==> src/rtl/rle_vli_coder_if.sv <==
// Stream bundle for rle_vli_coder: coefficient input handshake and symbol output handshake.
interface rle_vli_coder_if #(
  parameter int DATA_WIDTH = 11,
  parameter int NUM_CH     = 3
);
  localparam int CH_W   = (NUM_CH > 1) ? $clog2(NUM_CH) : 1;
  localparam int SIZE_W = $clog2(DATA_WIDTH + 1);

  logic                  in_valid;
  logic                  in_ready;
  logic [DATA_WIDTH-1:0] in_data;
  logic [CH_W-1:0]       in_ch;
  logic                  in_restart;

  logic                  out_valid;
  logic                  out_ready;
  logic [3:0]            out_run;
  logic [SIZE_W-1:0]     out_size;
  logic [DATA_WIDTH-1:0] out_vli;
  logic                  out_isdc;
  logic                  out_eob;
  logic                  out_last;
  logic [CH_W-1:0]       out_ch;

  modport master (
    output in_valid, in_data, in_ch, in_restart, out_ready,
    input  in_ready, out_valid, out_run, out_size, out_vli,
           out_isdc, out_eob, out_last, out_ch
  );

  modport slave (
    input  in_valid, in_data, in_ch, in_restart, out_ready,
    output in_ready, out_valid, out_run, out_size, out_vli,
           out_isdc, out_eob, out_last, out_ch
  );
endinterface

==> src/rtl/rle_vli_coder.sv <==
// Run-length / VLI symbol generator between the zig-zag stream and the Huffman coder.
// Optional macro RLE_VLI_STATS_EN adds the stat_zrl_drop counter port.
module rle_vli_coder #(
  parameter int DATA_WIDTH = 11,
  parameter int NUM_CH     = 3,
  parameter int BLOCK_LEN  = 64,
  parameter int RUN_MAX    = 15
) (
  input  logic           clk,
  input  logic           rst,
  rle_vli_coder_if.slave bus
`ifdef RLE_VLI_STATS_EN
  ,
  output logic [15:0]    stat_zrl_drop
`endif
);

  localparam int CH_W    = (NUM_CH > 1) ? $clog2(NUM_CH) : 1;
  localparam int SIZE_W  = $clog2(DATA_WIDTH + 1);
  localparam int IDX_W   = $clog2(BLOCK_LEN);
  localparam int ZRL_MAX = (BLOCK_LEN - 2) / (RUN_MAX + 1);
  localparam int ZRL_W   = (ZRL_MAX > 0) ? $clog2(ZRL_MAX + 1) : 1;

  localparam logic [0:0] ST_ACCEPT = 1'b0;
  localparam logic [0:0] ST_FLUSH  = 1'b1;

  function automatic logic [SIZE_W-1:0] vli_size(input logic signed [DATA_WIDTH:0] v);
    logic [DATA_WIDTH:0] mag;
    logic [SIZE_W-1:0]   s;
    mag = v[DATA_WIDTH] ? (~$unsigned(v) + {{DATA_WIDTH{1'b0}}, 1'b1}) : $unsigned(v);
    s   = '0;
    for (int i = 0; i <= DATA_WIDTH; i++) begin
      if (mag[i]) begin
        s = SIZE_W'(i + 1);
      end else begin
        s = s;
      end
    end
    return s;
  endfunction

  // Negative amplitudes are sent as (v - 1) masked to size bits, i.e. one's complement.
  function automatic logic [DATA_WIDTH-1:0] vli_bits(input logic signed [DATA_WIDTH:0] v,
                                                     input logic [SIZE_W-1:0]         size);
    logic [DATA_WIDTH:0] raw;
    logic [DATA_WIDTH:0] mask;
    raw = v[DATA_WIDTH] ? ($unsigned(v) - {{DATA_WIDTH{1'b0}}, 1'b1}) : $unsigned(v);
    for (int i = 0; i <= DATA_WIDTH; i++) begin
      mask[i] = (SIZE_W'(i) < size);
    end
    return DATA_WIDTH'(raw & mask);
  endfunction

  logic [0:0]            state_r;
  logic [IDX_W-1:0]      idx_r;
  logic [3:0]            run_r;
  logic [ZRL_W-1:0]      zrl_r;
  logic [CH_W-1:0]       ch_r;
  logic [DATA_WIDTH-1:0] pred_r [NUM_CH];

  logic                  out_valid_r;
  logic [3:0]            out_run_r;
  logic [SIZE_W-1:0]     out_size_r;
  logic [DATA_WIDTH-1:0] out_vli_r;
  logic                  out_isdc_r;
  logic                  out_eob_r;
  logic                  out_last_r;
  logic [CH_W-1:0]       out_ch_r;

  logic [3:0]            hold_run_r;
  logic [SIZE_W-1:0]     hold_size_r;
  logic [DATA_WIDTH-1:0] hold_vli_r;
  logic                  hold_last_r;

  logic                         accept_s;
  logic                         fire_s;
  logic                         drain_s;
  logic                         is_dc_s;
  logic                         is_last_s;
  logic                         is_zero_s;
  logic [DATA_WIDTH-1:0]        pred_sel_s;
  logic signed [DATA_WIDTH:0]   coef_ext_s;
  logic signed [DATA_WIDTH:0]   pred_ext_s;
  logic signed [DATA_WIDTH:0]   dc_diff_s;
  logic signed [DATA_WIDTH:0]   sym_val_s;
  logic [SIZE_W-1:0]            sym_size_s;
  logic [DATA_WIDTH-1:0]        sym_vli_s;

  logic [0:0]            state_nx_s;
  logic [IDX_W-1:0]      idx_nx_s;
  logic [3:0]            run_nx_s;
  logic [ZRL_W-1:0]      zrl_nx_s;
  logic [CH_W-1:0]       ch_nx_s;
  logic                  load_s;
  logic                  hold_load_s;
  logic [3:0]            ld_run_s;
  logic [SIZE_W-1:0]     ld_size_s;
  logic [DATA_WIDTH-1:0] ld_vli_s;
  logic                  ld_isdc_s;
  logic                  ld_eob_s;
  logic                  ld_last_s;
  logic [CH_W-1:0]       ld_ch_s;

  assign accept_s  = (state_r == ST_ACCEPT) && (!out_valid_r || bus.out_ready);
  assign fire_s    = bus.in_valid && accept_s;
  assign drain_s   = out_valid_r && bus.out_ready;
  assign is_dc_s   = (idx_r == '0);
  assign is_last_s = (idx_r == IDX_W'(BLOCK_LEN - 1));
  assign is_zero_s = (bus.in_data == '0);

  // Predictor of the addressed channel; an out-of-range channel reads as zero.
  always_comb begin
    pred_sel_s = '0;
    for (int c = 0; c < NUM_CH; c++) begin
      if (bus.in_ch == CH_W'(c)) begin
        pred_sel_s = pred_r[c];
      end else begin
        pred_sel_s = pred_sel_s;
      end
    end
  end

  assign coef_ext_s = {bus.in_data[DATA_WIDTH-1], bus.in_data};
  assign pred_ext_s = {pred_sel_s[DATA_WIDTH-1], pred_sel_s};
  assign dc_diff_s  = coef_ext_s - (bus.in_restart ? '0 : pred_ext_s);
  assign sym_val_s  = is_dc_s ? dc_diff_s : coef_ext_s;
  assign sym_size_s = vli_size(sym_val_s);
  assign sym_vli_s  = vli_bits(sym_val_s, sym_size_s);

  // Next-state and output-load decode for both accepted beats and flush handshakes.
  always_comb begin
    state_nx_s  = state_r;
    idx_nx_s    = idx_r;
    run_nx_s    = run_r;
    zrl_nx_s    = zrl_r;
    ch_nx_s     = ch_r;
    load_s      = 1'b0;
    hold_load_s = 1'b0;
    ld_run_s    = 4'd0;
    ld_size_s   = '0;
    ld_vli_s    = '0;
    ld_isdc_s   = 1'b0;
    ld_eob_s    = 1'b0;
    ld_last_s   = 1'b0;
    ld_ch_s     = ch_r;
    if (fire_s) begin
      idx_nx_s = is_last_s ? '0 : idx_r + IDX_W'(1);
      if (is_dc_s) begin
        ch_nx_s   = bus.in_ch;
        ld_ch_s   = bus.in_ch;
        run_nx_s  = 4'd0;
        zrl_nx_s  = '0;
        load_s    = 1'b1;
        ld_size_s = sym_size_s;
        ld_vli_s  = sym_vli_s;
        ld_isdc_s = 1'b1;
      end else if (is_zero_s) begin
        if (is_last_s) begin
          run_nx_s  = 4'd0;
          zrl_nx_s  = '0;
          load_s    = 1'b1;
          ld_eob_s  = 1'b1;
          ld_last_s = 1'b1;
        end else if (run_r == 4'(RUN_MAX)) begin
          run_nx_s = 4'd0;
          zrl_nx_s = zrl_r + ZRL_W'(1);
        end else begin
          run_nx_s = run_r + 4'd1;
        end
      end else if (zrl_r != '0) begin
        state_nx_s  = ST_FLUSH;
        hold_load_s = 1'b1;
        run_nx_s    = 4'd0;
        load_s      = 1'b1;
        ld_run_s    = 4'(RUN_MAX);
      end else begin
        run_nx_s  = 4'd0;
        load_s    = 1'b1;
        ld_run_s  = run_r;
        ld_size_s = sym_size_s;
        ld_vli_s  = sym_vli_s;
        ld_last_s = is_last_s;
      end
    end else if ((state_r == ST_FLUSH) && drain_s) begin
      zrl_nx_s = zrl_r - ZRL_W'(1);
      load_s   = 1'b1;
      if (zrl_r == ZRL_W'(1)) begin
        state_nx_s = ST_ACCEPT;
        ld_run_s   = hold_run_r;
        ld_size_s  = hold_size_r;
        ld_vli_s   = hold_vli_r;
        ld_last_s  = hold_last_r;
      end else begin
        ld_run_s = 4'(RUN_MAX);
      end
    end else begin
      state_nx_s = state_r;
    end
  end

  // Block position, run tracking and flush control state.
  always_ff @(posedge clk or posedge rst) begin
    if (rst) begin
      state_r <= ST_ACCEPT;
      idx_r   <= '0;
      run_r   <= 4'd0;
      zrl_r   <= '0;
      ch_r    <= '0;
    end else begin
      state_r <= state_nx_s;
      idx_r   <= idx_nx_s;
      run_r   <= run_nx_s;
      zrl_r   <= zrl_nx_s;
      ch_r    <= ch_nx_s;
    end
  end

  // DC predictors: restart clears every channel, then the addressed one takes the new DC.
  always_ff @(posedge clk or posedge rst) begin
    if (rst) begin
      for (int c = 0; c < NUM_CH; c++) begin
        pred_r[c] <= '0;
      end
    end else if (fire_s && is_dc_s) begin
      for (int c = 0; c < NUM_CH; c++) begin
        if (bus.in_ch == CH_W'(c)) begin
          pred_r[c] <= bus.in_data;
        end else if (bus.in_restart) begin
          pred_r[c] <= '0;
        end else begin
          pred_r[c] <= pred_r[c];
        end
      end
    end
  end

  // Symbol parked while its preceding ZRLs drain.
  always_ff @(posedge clk or posedge rst) begin
    if (rst) begin
      hold_run_r  <= 4'd0;
      hold_size_r <= '0;
      hold_vli_r  <= '0;
      hold_last_r <= 1'b0;
    end else if (hold_load_s) begin
      hold_run_r  <= run_r;
      hold_size_r <= sym_size_s;
      hold_vli_r  <= sym_vli_s;
      hold_last_r <= is_last_s;
    end
  end

  // Single output register; fields only change on a load.
  always_ff @(posedge clk or posedge rst) begin
    if (rst) begin
      out_valid_r <= 1'b0;
      out_run_r   <= 4'd0;
      out_size_r  <= '0;
      out_vli_r   <= '0;
      out_isdc_r  <= 1'b0;
      out_eob_r   <= 1'b0;
      out_last_r  <= 1'b0;
      out_ch_r    <= '0;
    end else if (load_s) begin
      out_valid_r <= 1'b1;
      out_run_r   <= ld_run_s;
      out_size_r  <= ld_size_s;
      out_vli_r   <= ld_vli_s;
      out_isdc_r  <= ld_isdc_s;
      out_eob_r   <= ld_eob_s;
      out_last_r  <= ld_last_s;
      out_ch_r    <= ld_ch_s;
    end else if (drain_s) begin
      out_valid_r <= 1'b0;
    end
  end

  assign bus.in_ready  = accept_s && !rst;
  assign bus.out_valid = out_valid_r;
  assign bus.out_run   = out_run_r;
  assign bus.out_size  = out_size_r;
  assign bus.out_vli   = out_vli_r;
  assign bus.out_isdc  = out_isdc_r;
  assign bus.out_eob   = out_eob_r;
  assign bus.out_last  = out_last_r;
  assign bus.out_ch    = out_ch_r;

`ifdef RLE_VLI_STATS_EN
  logic [15:0] stat_r;
  logic [16:0] stat_sum_s;

  assign stat_sum_s = {1'b0, stat_r} + 17'(zrl_r);

  // Saturating tally of pending ZRLs thrown away when a block closes with EOB.
  always_ff @(posedge clk or posedge rst) begin
    if (rst) begin
      stat_r <= 16'd0;
    end else if (fire_s && !is_dc_s && is_zero_s && is_last_s) begin
      stat_r <= stat_sum_s[16] ? 16'hFFFF : stat_sum_s[15:0];
    end
  end

  assign stat_zrl_drop = stat_r;
`endif

endmodule

==> src/flat_wrapper.sv <==
// flat-port wrapper written by rule: the top's interface ports become plain ports
module rle_vli_coder_flat 
#(
  parameter int DATA_WIDTH = 11,
  parameter int NUM_CH     = 3,
  parameter int BLOCK_LEN  = 64,
  parameter int RUN_MAX    = 15
)
  (clk, rst, bus_in_valid, bus_in_data, bus_in_ch, bus_in_restart, bus_out_ready, bus_in_ready, bus_out_valid, bus_out_run, bus_out_size, bus_out_vli, bus_out_isdc, bus_out_eob, bus_out_last, bus_out_ch);
  rle_vli_coder_if #(.DATA_WIDTH(DATA_WIDTH), .NUM_CH(NUM_CH)) bus_i ();
  input  logic clk;
  input  logic rst;
  input wire logic [$bits(bus_i.in_valid)-1:0] bus_in_valid;
  input wire logic [$bits(bus_i.in_data)-1:0] bus_in_data;
  input wire logic [$bits(bus_i.in_ch)-1:0] bus_in_ch;
  input wire logic [$bits(bus_i.in_restart)-1:0] bus_in_restart;
  input wire logic [$bits(bus_i.out_ready)-1:0] bus_out_ready;
  output wire logic [$bits(bus_i.in_ready)-1:0] bus_in_ready;
  output wire logic [$bits(bus_i.out_valid)-1:0] bus_out_valid;
  output wire logic [$bits(bus_i.out_run)-1:0] bus_out_run;
  output wire logic [$bits(bus_i.out_size)-1:0] bus_out_size;
  output wire logic [$bits(bus_i.out_vli)-1:0] bus_out_vli;
  output wire logic [$bits(bus_i.out_isdc)-1:0] bus_out_isdc;
  output wire logic [$bits(bus_i.out_eob)-1:0] bus_out_eob;
  output wire logic [$bits(bus_i.out_last)-1:0] bus_out_last;
  output wire logic [$bits(bus_i.out_ch)-1:0] bus_out_ch;
  assign bus_i.in_valid = bus_in_valid;
  assign bus_i.in_data = bus_in_data;
  assign bus_i.in_ch = bus_in_ch;
  assign bus_i.in_restart = bus_in_restart;
  assign bus_i.out_ready = bus_out_ready;
  assign bus_in_ready = bus_i.in_ready;
  assign bus_out_valid = bus_i.out_valid;
  assign bus_out_run = bus_i.out_run;
  assign bus_out_size = bus_i.out_size;
  assign bus_out_vli = bus_i.out_vli;
  assign bus_out_isdc = bus_i.out_isdc;
  assign bus_out_eob = bus_i.out_eob;
  assign bus_out_last = bus_i.out_last;
  assign bus_out_ch = bus_i.out_ch;
  rle_vli_coder #(.DATA_WIDTH(DATA_WIDTH), .NUM_CH(NUM_CH), .BLOCK_LEN(BLOCK_LEN), .RUN_MAX(RUN_MAX)) u_core (.clk(clk), .rst(rst), .bus(bus_i));
endmodule
==> config.mk <==
export PLATFORM = asap7
export DESIGN_NAME = rle_vli_coder_flat
export DESIGN_NICKNAME = d
export VERILOG_FILES = /design/src/rtl/rle_vli_coder_if.sv /design/src/rtl/rle_vli_coder.sv /design/src/flat_wrapper.sv
export SDC_FILE = /design/constraint.sdc
export NUM_CORES = 1
export LEC_CHECK = 0
export BUFFER_PORTS_ARGS = -buffer_cell BUFx2_ASAP7_75t_R
export CAP_MARGIN = 20
export CORE_ASPECT_RATIO = 1.75
export CORE_MARGIN = 1
export CORE_UTILIZATION = 25
export CORNER = BC
export CTS_CLUSTER_DIAMETER = 40
export CTS_CLUSTER_SIZE = 24
export DETAILED_ROUTE_END_ITERATION = 8
export PLACE_DENSITY_LB_ADDON = 0.25
export SLEW_MARGIN = 20
export SYNTH_ARGS = -nofsm -noshare
export SYNTH_HDL_FRONTEND = slang
export SYNTH_SLANG_ARGS = --single-unit
==> constraint.sdc <==
# times in ps, capacitances in fF
create_clock -name clk -period 670 [get_ports clk]
set_input_delay 67 -clock clk [delete_from_list [all_inputs] [get_ports clk]]
set_output_delay 67 -clock clk [all_outputs]
set_load 1 [all_outputs]
Word level (Yosys, flattened, before mapping)
Cells that the tools add are included.
W data, S select, Z words.
{ "classes": {"n_addsub": 7, "n_mul": 0, "div_mod_pow": 0, "order_cmp": 11, "n_eq_ne": 10, "n_shift": 0, "muxes": 82, "bitwise_logic": 3, "reduce_logical": 24} }
{ "op_table": {"columns": ["cell", "n"], "rows": [
  ["$mux W11", 14],
  ["$mux W4", 21],
  ["$mux W12", 3],
  ["$mux W1", 29],
  ["$mux W2", 10],
  ["$lt A3 B4 Y1 const A", 4],
  ["$reduce_bool A2 Y1", 7],
  ["$add A12 B1 Y12 const B", 1],
  ["$lt A4 B4 Y1 const A", 3],
  ["$mux W3", 4],
  ["$not A12 Y12", 1],
  ["$sub A12 B12 Y12", 1],
  ["$and A11 B11 Y11", 1],
  ["$logic_not A11 Y1", 1],
  ["$sub A11 B1 Y11 const B", 1],
  ["$lt A1 B4 Y1 const A", 2],
  ["$lt A2 B4 Y1 const A", 2],
  ["$add A6 B1 Y6 const B", 1],
  ["$eq A6 B6 Y1 const B", 1],
  ["$logic_and A1 B1 Y1", 6],
  ["$logic_not A6 Y1", 1],
  ["$mux W6", 1],
  ["$ne A2 B2 Y1 const B", 3],
  ["$reduce_and A2 Y1", 3],
  ["other kinds (14)", 16]
]} }
{ "word_totals": {"regBits": 93, "latch_bits": 0, "ramBits": 0, "mem_bits_ro": 0, "input_bits": 18, "output_inout_bits": 26, "memories": 0} }

Depth between registers and ports, before layout
{ "depth": {"word_depth": 28, "depth_mapped": 18, "depth_no_buf": 16} }

Worst setup path after synthesis
No wires, ideal clock.
{ "synth_timing": {"path_type": "input -> register", "from": "input port bus_in_ch[1]", "to": "register u_core.hold_vli_r[2]", "setup_ps": 15.5, "t_arrival_ps": 443.0, "required_ps": 654.5, "slack_ps": 211.5, "cell_stages": 16, "n_path_buf": 1, "cell_sequence": "BUFx6f > INVx4 > OR4x1 > AO21x1 > FAx1 > AND4x1 > OR3x1 > AND4x2 > AND3x1 > AND4x2 > AO21x1 > XNOR2x2 > OA31x2 > OA21x2 > OA211x2 > OAI22x1"} }
{ "synth_between": {"elab_chain_cells": 24, "word_cells_on_any_way": 28, "classes_between": "add/sub: 3; order compare: 1; eq/ne: 2; mux: 19; bitwise: 2; reduce/logical: 1"} }
{ "synth_rtl": {"columns": ["item", "line_no", "source"], "rows": [
  ["from (decl)", "flat_wrapper.sv:15", "input wire logic [$bits(bus_i.in_ch)-1:0] bus_in_ch;"],
  ["$logic_not A2 Y1", "rle_vli_coder.sv:115", "if (bus.in_ch == CH_W'(c)) begin"],
  ["$mux W11 (2 in a row)", "rle_vli_coder.sv:115", null],
  ["$mux W11 (*)", "rle_vli_coder.sv:115", null],
  ["$mux W12 (*)", "rle_vli_coder.sv:125", "assign dc_diff_s = coef_ext_s - (bus.in_restart ? '0 : pred_ext_s);"],
  ["$sub A12 B12 Y12 (*)", "rle_vli_coder.sv:125", null],
  ["$mux W12 (*)", "rle_vli_coder.sv:126", "assign sym_val_s = is_dc_s ? dc_diff_s : coef_ext_s;"],
  ["$not A12 Y12", "rle_vli_coder.sv:30", "mag = v[DATA_WIDTH] ? (~$unsigned(v) + {{DATA_WIDTH{1'b0}}, 1'b1}) : $unsigned(v);"],
  ["$add A12 B1 Y12", "rle_vli_coder.sv:30", null],
  ["$mux W12", "rle_vli_coder.sv:30", null],
  ["$mux W1", "rle_vli_coder.sv:33", "if (mag[i]) begin"],
  ["$mux W2 (2 in a row)", "rle_vli_coder.sv:33", null],
  ["$mux W3 (4 in a row)", "rle_vli_coder.sv:33", null],
  ["$mux W4 (5 in a row)", "rle_vli_coder.sv:33", null],
  ["$lt A2 B4 Y1", "rle_vli_coder.sv:49", "mask[i] = (SIZE_W'(i) < size);"],
  ["$and A11 B11 Y11 (*)", "rle_vli_coder.sv:51", "return DATA_WIDTH'(raw & mask);"],
  ["to (signal assigned)", "rle_vli_coder.sv:247", "hold_vli_r <= sym_vli_s;"],
  ["to (decl)", "rle_vli_coder.sv:72", "logic [DATA_WIDTH-1:0] hold_vli_r;"]
]} }
Every way passes the cells marked *; elsewhere a longest branch is shown, timed or not.
A chain may end at the register's enable or synchronous reset.

Final worst setup path
{ "layout_timing": {"from": "input port bus_in_restart", "to": "register u_core.out_vli_r[4] (netlist: u_core.bus.out_vli[4])"} }
{ "layout_between": {"elab_chain_cells": 24, "word_cells_on_any_way": 26, "classes_between": "add/sub: 3; order compare: 1; mux: 20; bitwise: 2"} }
{ "layout_rtl": {"columns": ["item", "line_no", "source"], "rows": [
  ["from (decl)", "flat_wrapper.sv:16", "input wire logic [$bits(bus_i.in_restart)-1:0] bus_in_restart;"],
  ["$mux W12 (*)", "rle_vli_coder.sv:125", null],
  ["$sub A12 B12 Y12 (*)", "rle_vli_coder.sv:125", null],
  ["$mux W12 (*)", "rle_vli_coder.sv:126", null],
  ["$not A12 Y12", "rle_vli_coder.sv:30", null],
  ["$add A12 B1 Y12", "rle_vli_coder.sv:30", null],
  ["$mux W12", "rle_vli_coder.sv:30", null],
  ["$mux W1", "rle_vli_coder.sv:33", null],
  ["$mux W2 (2 in a row)", "rle_vli_coder.sv:33", null],
  ["$mux W3 (4 in a row)", "rle_vli_coder.sv:33", null],
  ["$mux W4 (5 in a row)", "rle_vli_coder.sv:33", null],
  ["$lt A3 B4 Y1", "rle_vli_coder.sv:49", null],
  ["$and A11 B11 Y11 (*)", "rle_vli_coder.sv:51", null],
  ["$mux W11", "rle_vli_coder.sv:170", "end else if (zrl_r != '0) begin"],
  ["$mux W11", "rle_vli_coder.sv:157", "end else if (is_zero_s) begin"],
  ["$mux W11 (*)", "rle_vli_coder.sv:148", "if (is_dc_s) begin"],
  ["$mux W11 (*)", "rle_vli_coder.sv:146", "if (fire_s) begin"],
  ["to (signal assigned)", "rle_vli_coder.sv:267", "out_vli_r <= ld_vli_s;"],
  ["to (decl)", "rle_vli_coder.sv:64", "logic [DATA_WIDTH-1:0] out_vli_r;"]
]} }
Marked as above.

==> summary.log <==
INFO  clock_tree     cts_tree=built
INFO  critical_path  critPathCaptureType=flop
INFO  route          routedWlPerCell=2.375um
INFO  floorplan      floorplan.rows=100
INFO  floorplan      die_width=17.60um
INFO  synthesis      seq_area_frac_synth=0.3310
INFO  critical_path  slowest_delay=51ps
INFO  critical_path  worst-endpoint-required=706ps
INFO  route          routed_wl=2565um
INFO  flow_run       drv_cap=0
INFO  timing         worst_pin_slew=192.5ps
INFO  critical_path  reg2regPathDepth=13
INFO  route          number_of_design_rule_violations_left_by_the_first_detailed_router_iteration=114
INFO  route          vias_per_cell=7.010
INFO  critical_path  crit_path_start_kind=primary input
INFO  timing         slew_headroom=0.3983
INFO  timing         post-route-min-period=497.5ps
INFO  timing         setup_violations=0
INFO  power          power.total=781.8uW
INFO  placement      postPlaceCellArea=115.5um2
INFO  placement      placer_congestion=0.5758
INFO  power          static-leakage-power=57.95nW
INFO  critical_path  critPathLaunch=bus_in_restart
INFO  timing         worst_hold_slack=38.24ps
INFO  finish         n_antenna_cell=0
INFO  clock_tree     cts_resized=0
INFO  timing         rsz0062_at_grt=no
INFO  global_route   grt_start_max_net_pins=63
INFO  critical_path  timing.critical_path.buf_inv=1
INFO  placement      place_hpwl=2003um
INFO  synthesis      synth.lib_cells_used.distinct=50
INFO  floorplan      fp.dieH=29.30um
INFO  synthesis      flip_flop_cell_with_the_highest_count_after_synthesis=DFFASRHQNx1_ASAP7_75t_R
INFO  finish         final_net_count=894
INFO  finish         seq_area=35.25um2
INFO  synthesis      asyncSetResetFlopFracSynth=1.000
INFO  timing         maxClockFrequency=2010MHz
INFO  clock_tree     clkSlewWorstSetupHoldPaths=14ps
INFO  global_route   first_pass_grt_wire_length=3892um
INFO  synthesis      synth.cell_area=106.5um2
INFO  timing         max_slew_vio_count=0
INFO  clock_tree     numCtsBuffers=9
INFO  synthesis      syn-instance-count=778
INFO  clock_tree     clk_latency=45ps
INFO  global_route   first_global_vias=7059
INFO  global_route   globalRouteTotalUtil=0.06062
INFO  clock_tree     numClockSinks=93
INFO  critical_path  worst_r2r_startpoint=u_core.idx_r[0]
INFO  route          detail_route.drc_violations=0
INFO  clock_tree     cts_stage_hold_buffer_count=0
INFO  floorplan      design.die.area=515.8um2
INFO  finish         layout.cells.most_common_list=INVx1_ASAP7_75t_R, DFFASRHQNx1_ASAP7_75t_R, TIEHIx1_ASAP7_75t_R
INFO  critical_path  crit_chain=BUFx2 > OR2x6 > AO211x2 > AO21x1 > FAx1 > NOR2x1 > AOI21x1 > AND4x2 > AND3x1 > AND4x2 > AO31x2 > AND4x1 > AO22x1 > AND3x1 > OA222x2 > OAI21x1
INFO  synthesis      synth.avg_cell_area=0.1369um2
INFO  critical_path  crit_end=u_core.bus.out_vli[4]
INFO  timing         timing.final.crit_share=0.7425
INFO  critical_path  worst-path-stages=16
INFO  floorplan      placeableCoreArea=419.9um2
INFO  route          first_pass_iters=4
INFO  synthesis      ys_ff_latch=93
INFO  finish         utilization=0.2814
INFO  critical_path  critPathArrivalTime=534ps
INFO  run_status     result_of_the_run=finished, final reports clean
INFO  clock_tree     root_buffer=BUFx8_ASAP7_75t_R
INFO  finish         fillerInstances=1942
INFO  placement      placed_cells=1064
INFO  critical_path  cpMaxStageDelayCell=FAx1_ASAP7_75t_R
INFO  clock_tree     maximum_clock_path_buffer_count=2
INFO  power          power_per_cell_area=6617nW/um2
INFO  timing         setup_slack=172.5ps
INFO  timing         finalHoldViolations=0
INFO  floorplan      pin_count=44
INFO  synthesis      ys.warnings.count=1
INFO  global_route   grt_overflow=0
INFO  critical_path  timing.reg2reg.setup_slack=204ps
INFO  clock_tree     post_cts_repair_setup_buffers=0
INFO  finish         layout-drive-gt1-share=0.2739
INFO  critical_path  rr_endpoint=u_core.bus.out_vli[4]
INFO  power          worst_ir_drop_vdd=2.143mV
INFO  timing         clock_skew=3.917ps
INFO  critical_path  critical-path-top-delay-family=simple AND/OR/NAND/NOR gates
INFO  finish         final_common_cell=INVx1_ASAP7_75t_R
INFO  placement      preCtsSetupSlack=130.7ps
INFO  placement      io_buffer_count=43
INFO  finish         syn2layout_area_growth=10.92%
INFO  finish         number_of_non_filler_instances_in_the_completed_layout=1080
INFO  critical_path  setup.worst_path.class=in -> reg
INFO  floorplan      floorplan.initialDensity=0.2536
INFO  hold_path      timing.hold.worst.class=reg -> reg
INFO  timing         setup_total_negative_slack=0ps
INFO  route          detailroute.via_count=7571
INFO  finish         finished_cell_area=118.1um2
INFO  route          antenna_nets_post_route=0
INFO  finish         multi_input_comb_area=62.56um2
INFO  critical_path  critPathMaxFanout=25
INFO  clock_tree     htreeDepth=3
layer usage:
metal | track usage | routed length [um]
M7 | 0 | 0
M6 | 0 | 0
M5 | 0.02203 | 90
M4 | 0.01022 | 90
M3 | 0.1405 | 1465
M2 | 0.1186 | 917
logic make-up after synthesis:
group	after synthesis	share of synthesized area
buffers and inverters	151	0.08118
XOR/XNOR	22	0.03313
AND/OR/NAND/NOR	263	0.2361
AO/OA/AOI/OAI	245	0.3138
other	1	0.0004107
flip-flops	93	0.3310
adder cells (fa/ha/maj)	3	0.004381
where the power goes:
group | internal [mW] | switching (mW) | leakage, nW
Combinational | 0.153 | 0.166 | 45.7
Sequential | 0.248 | 0.0495 | 10.2
Clock | 0.0829 | 0.0815 | 2.12
synthesized netlist by cell type (all sizes together), types with 19 or more instances:
cell type    n  share of area
AND2        58          0.048
NOR2        27          0.022
AO22        24          0.030
OR4         22          0.021
BUF         51          0.040
AND3        30          0.025
DFFASRHQN   93           0.33
AOI21       29          0.032
NAND2       30          0.025
AO21        46          0.038
AO211       19          0.042
AND4        19          0.019
AO32        26          0.028
INV        100          0.042
OR3         39          0.032
flip-flops by register name, indices dropped and copies added (netlist names):
register / cells
u_core.run_r: 4
u_core.pred_r: 33
u_core.hold_run_r: 4
u_core.bus.out_last: 1
u_core.bus.out_eob: 1
u_core.bus.out_ch: 2
u_core.ch_r: 2
u_core.bus.out_run: 4
u_core.zrl_r: 2
u_core.state_r: 1
u_core.bus.out_vli: 11
u_core.idx_r: 6
u_core.hold_last_r: 1
u_core.bus.out_isdc: 1
u_core.hold_size_r: 4
u_core.bus.out_valid: 1
u_core.hold_vli_r: 11
u_core.bus.out_size: 4
worst min-delay path by stage:
stage                                startpoint                    end  slack [ps]  depth (start not counted)
final                     u_core.bus.out_vli[4]  u_core.bus.out_vli[4]          38                          1
after global routing      u_core.bus.out_vli[4]  u_core.bus.out_vli[4]          40                          1
after CTS                         bus_out_ready   u_core.bus.out_valid          38                          3
after detailed placement   u_core.hold_vli_r[4]   u_core.hold_vli_r[4]          38                          1
after global placement     u_core.hold_run_r[0]   u_core.hold_run_r[0]          38                          1
after floorplan            u_core.hold_vli_r[4]   u_core.hold_vli_r[4]          37                          1
layout make-up:
| cell class | instances | share of cell area |
|---|---|---|
| multi-input combinational | 533 | 0.5296 |
| sequential | 93 | 0.2984 |
| tap | 200 | 0.04936 |
| inverter | 100 | 0.03764 |
| tie | 93 | 0.03443 |
| timing repair buffer | 45 | 0.02801 |
| clock buffer | 11 | 0.01678 |
| clock inverter | 5 | 0.005800 |
worst register-to-register path, stage by stage, from the launching register on:
cell and delay (ps):
DFFASRHQNx1_ASAP7_75t_R 60, AND4x1_ASAP7_75t_R 36, NAND2x1_ASAP7_75t_R 48, AOI21x1_ASAP7_75t_R 39, XNOR2x2_ASAP7_75t_R 32, AND4x2_ASAP7_75t_R 37, AND3x1_ASAP7_75t_R 30, AND4x2_ASAP7_75t_R 37
AO31x2_ASAP7_75t_R 20, AND4x1_ASAP7_75t_R 22, AO22x1_ASAP7_75t_R 29, AND3x1_ASAP7_75t_R 31, OA222x2_ASAP7_75t_R 30, OAI21x1_ASAP7_75t_R 8
Power figures use the tool's default switching activity.
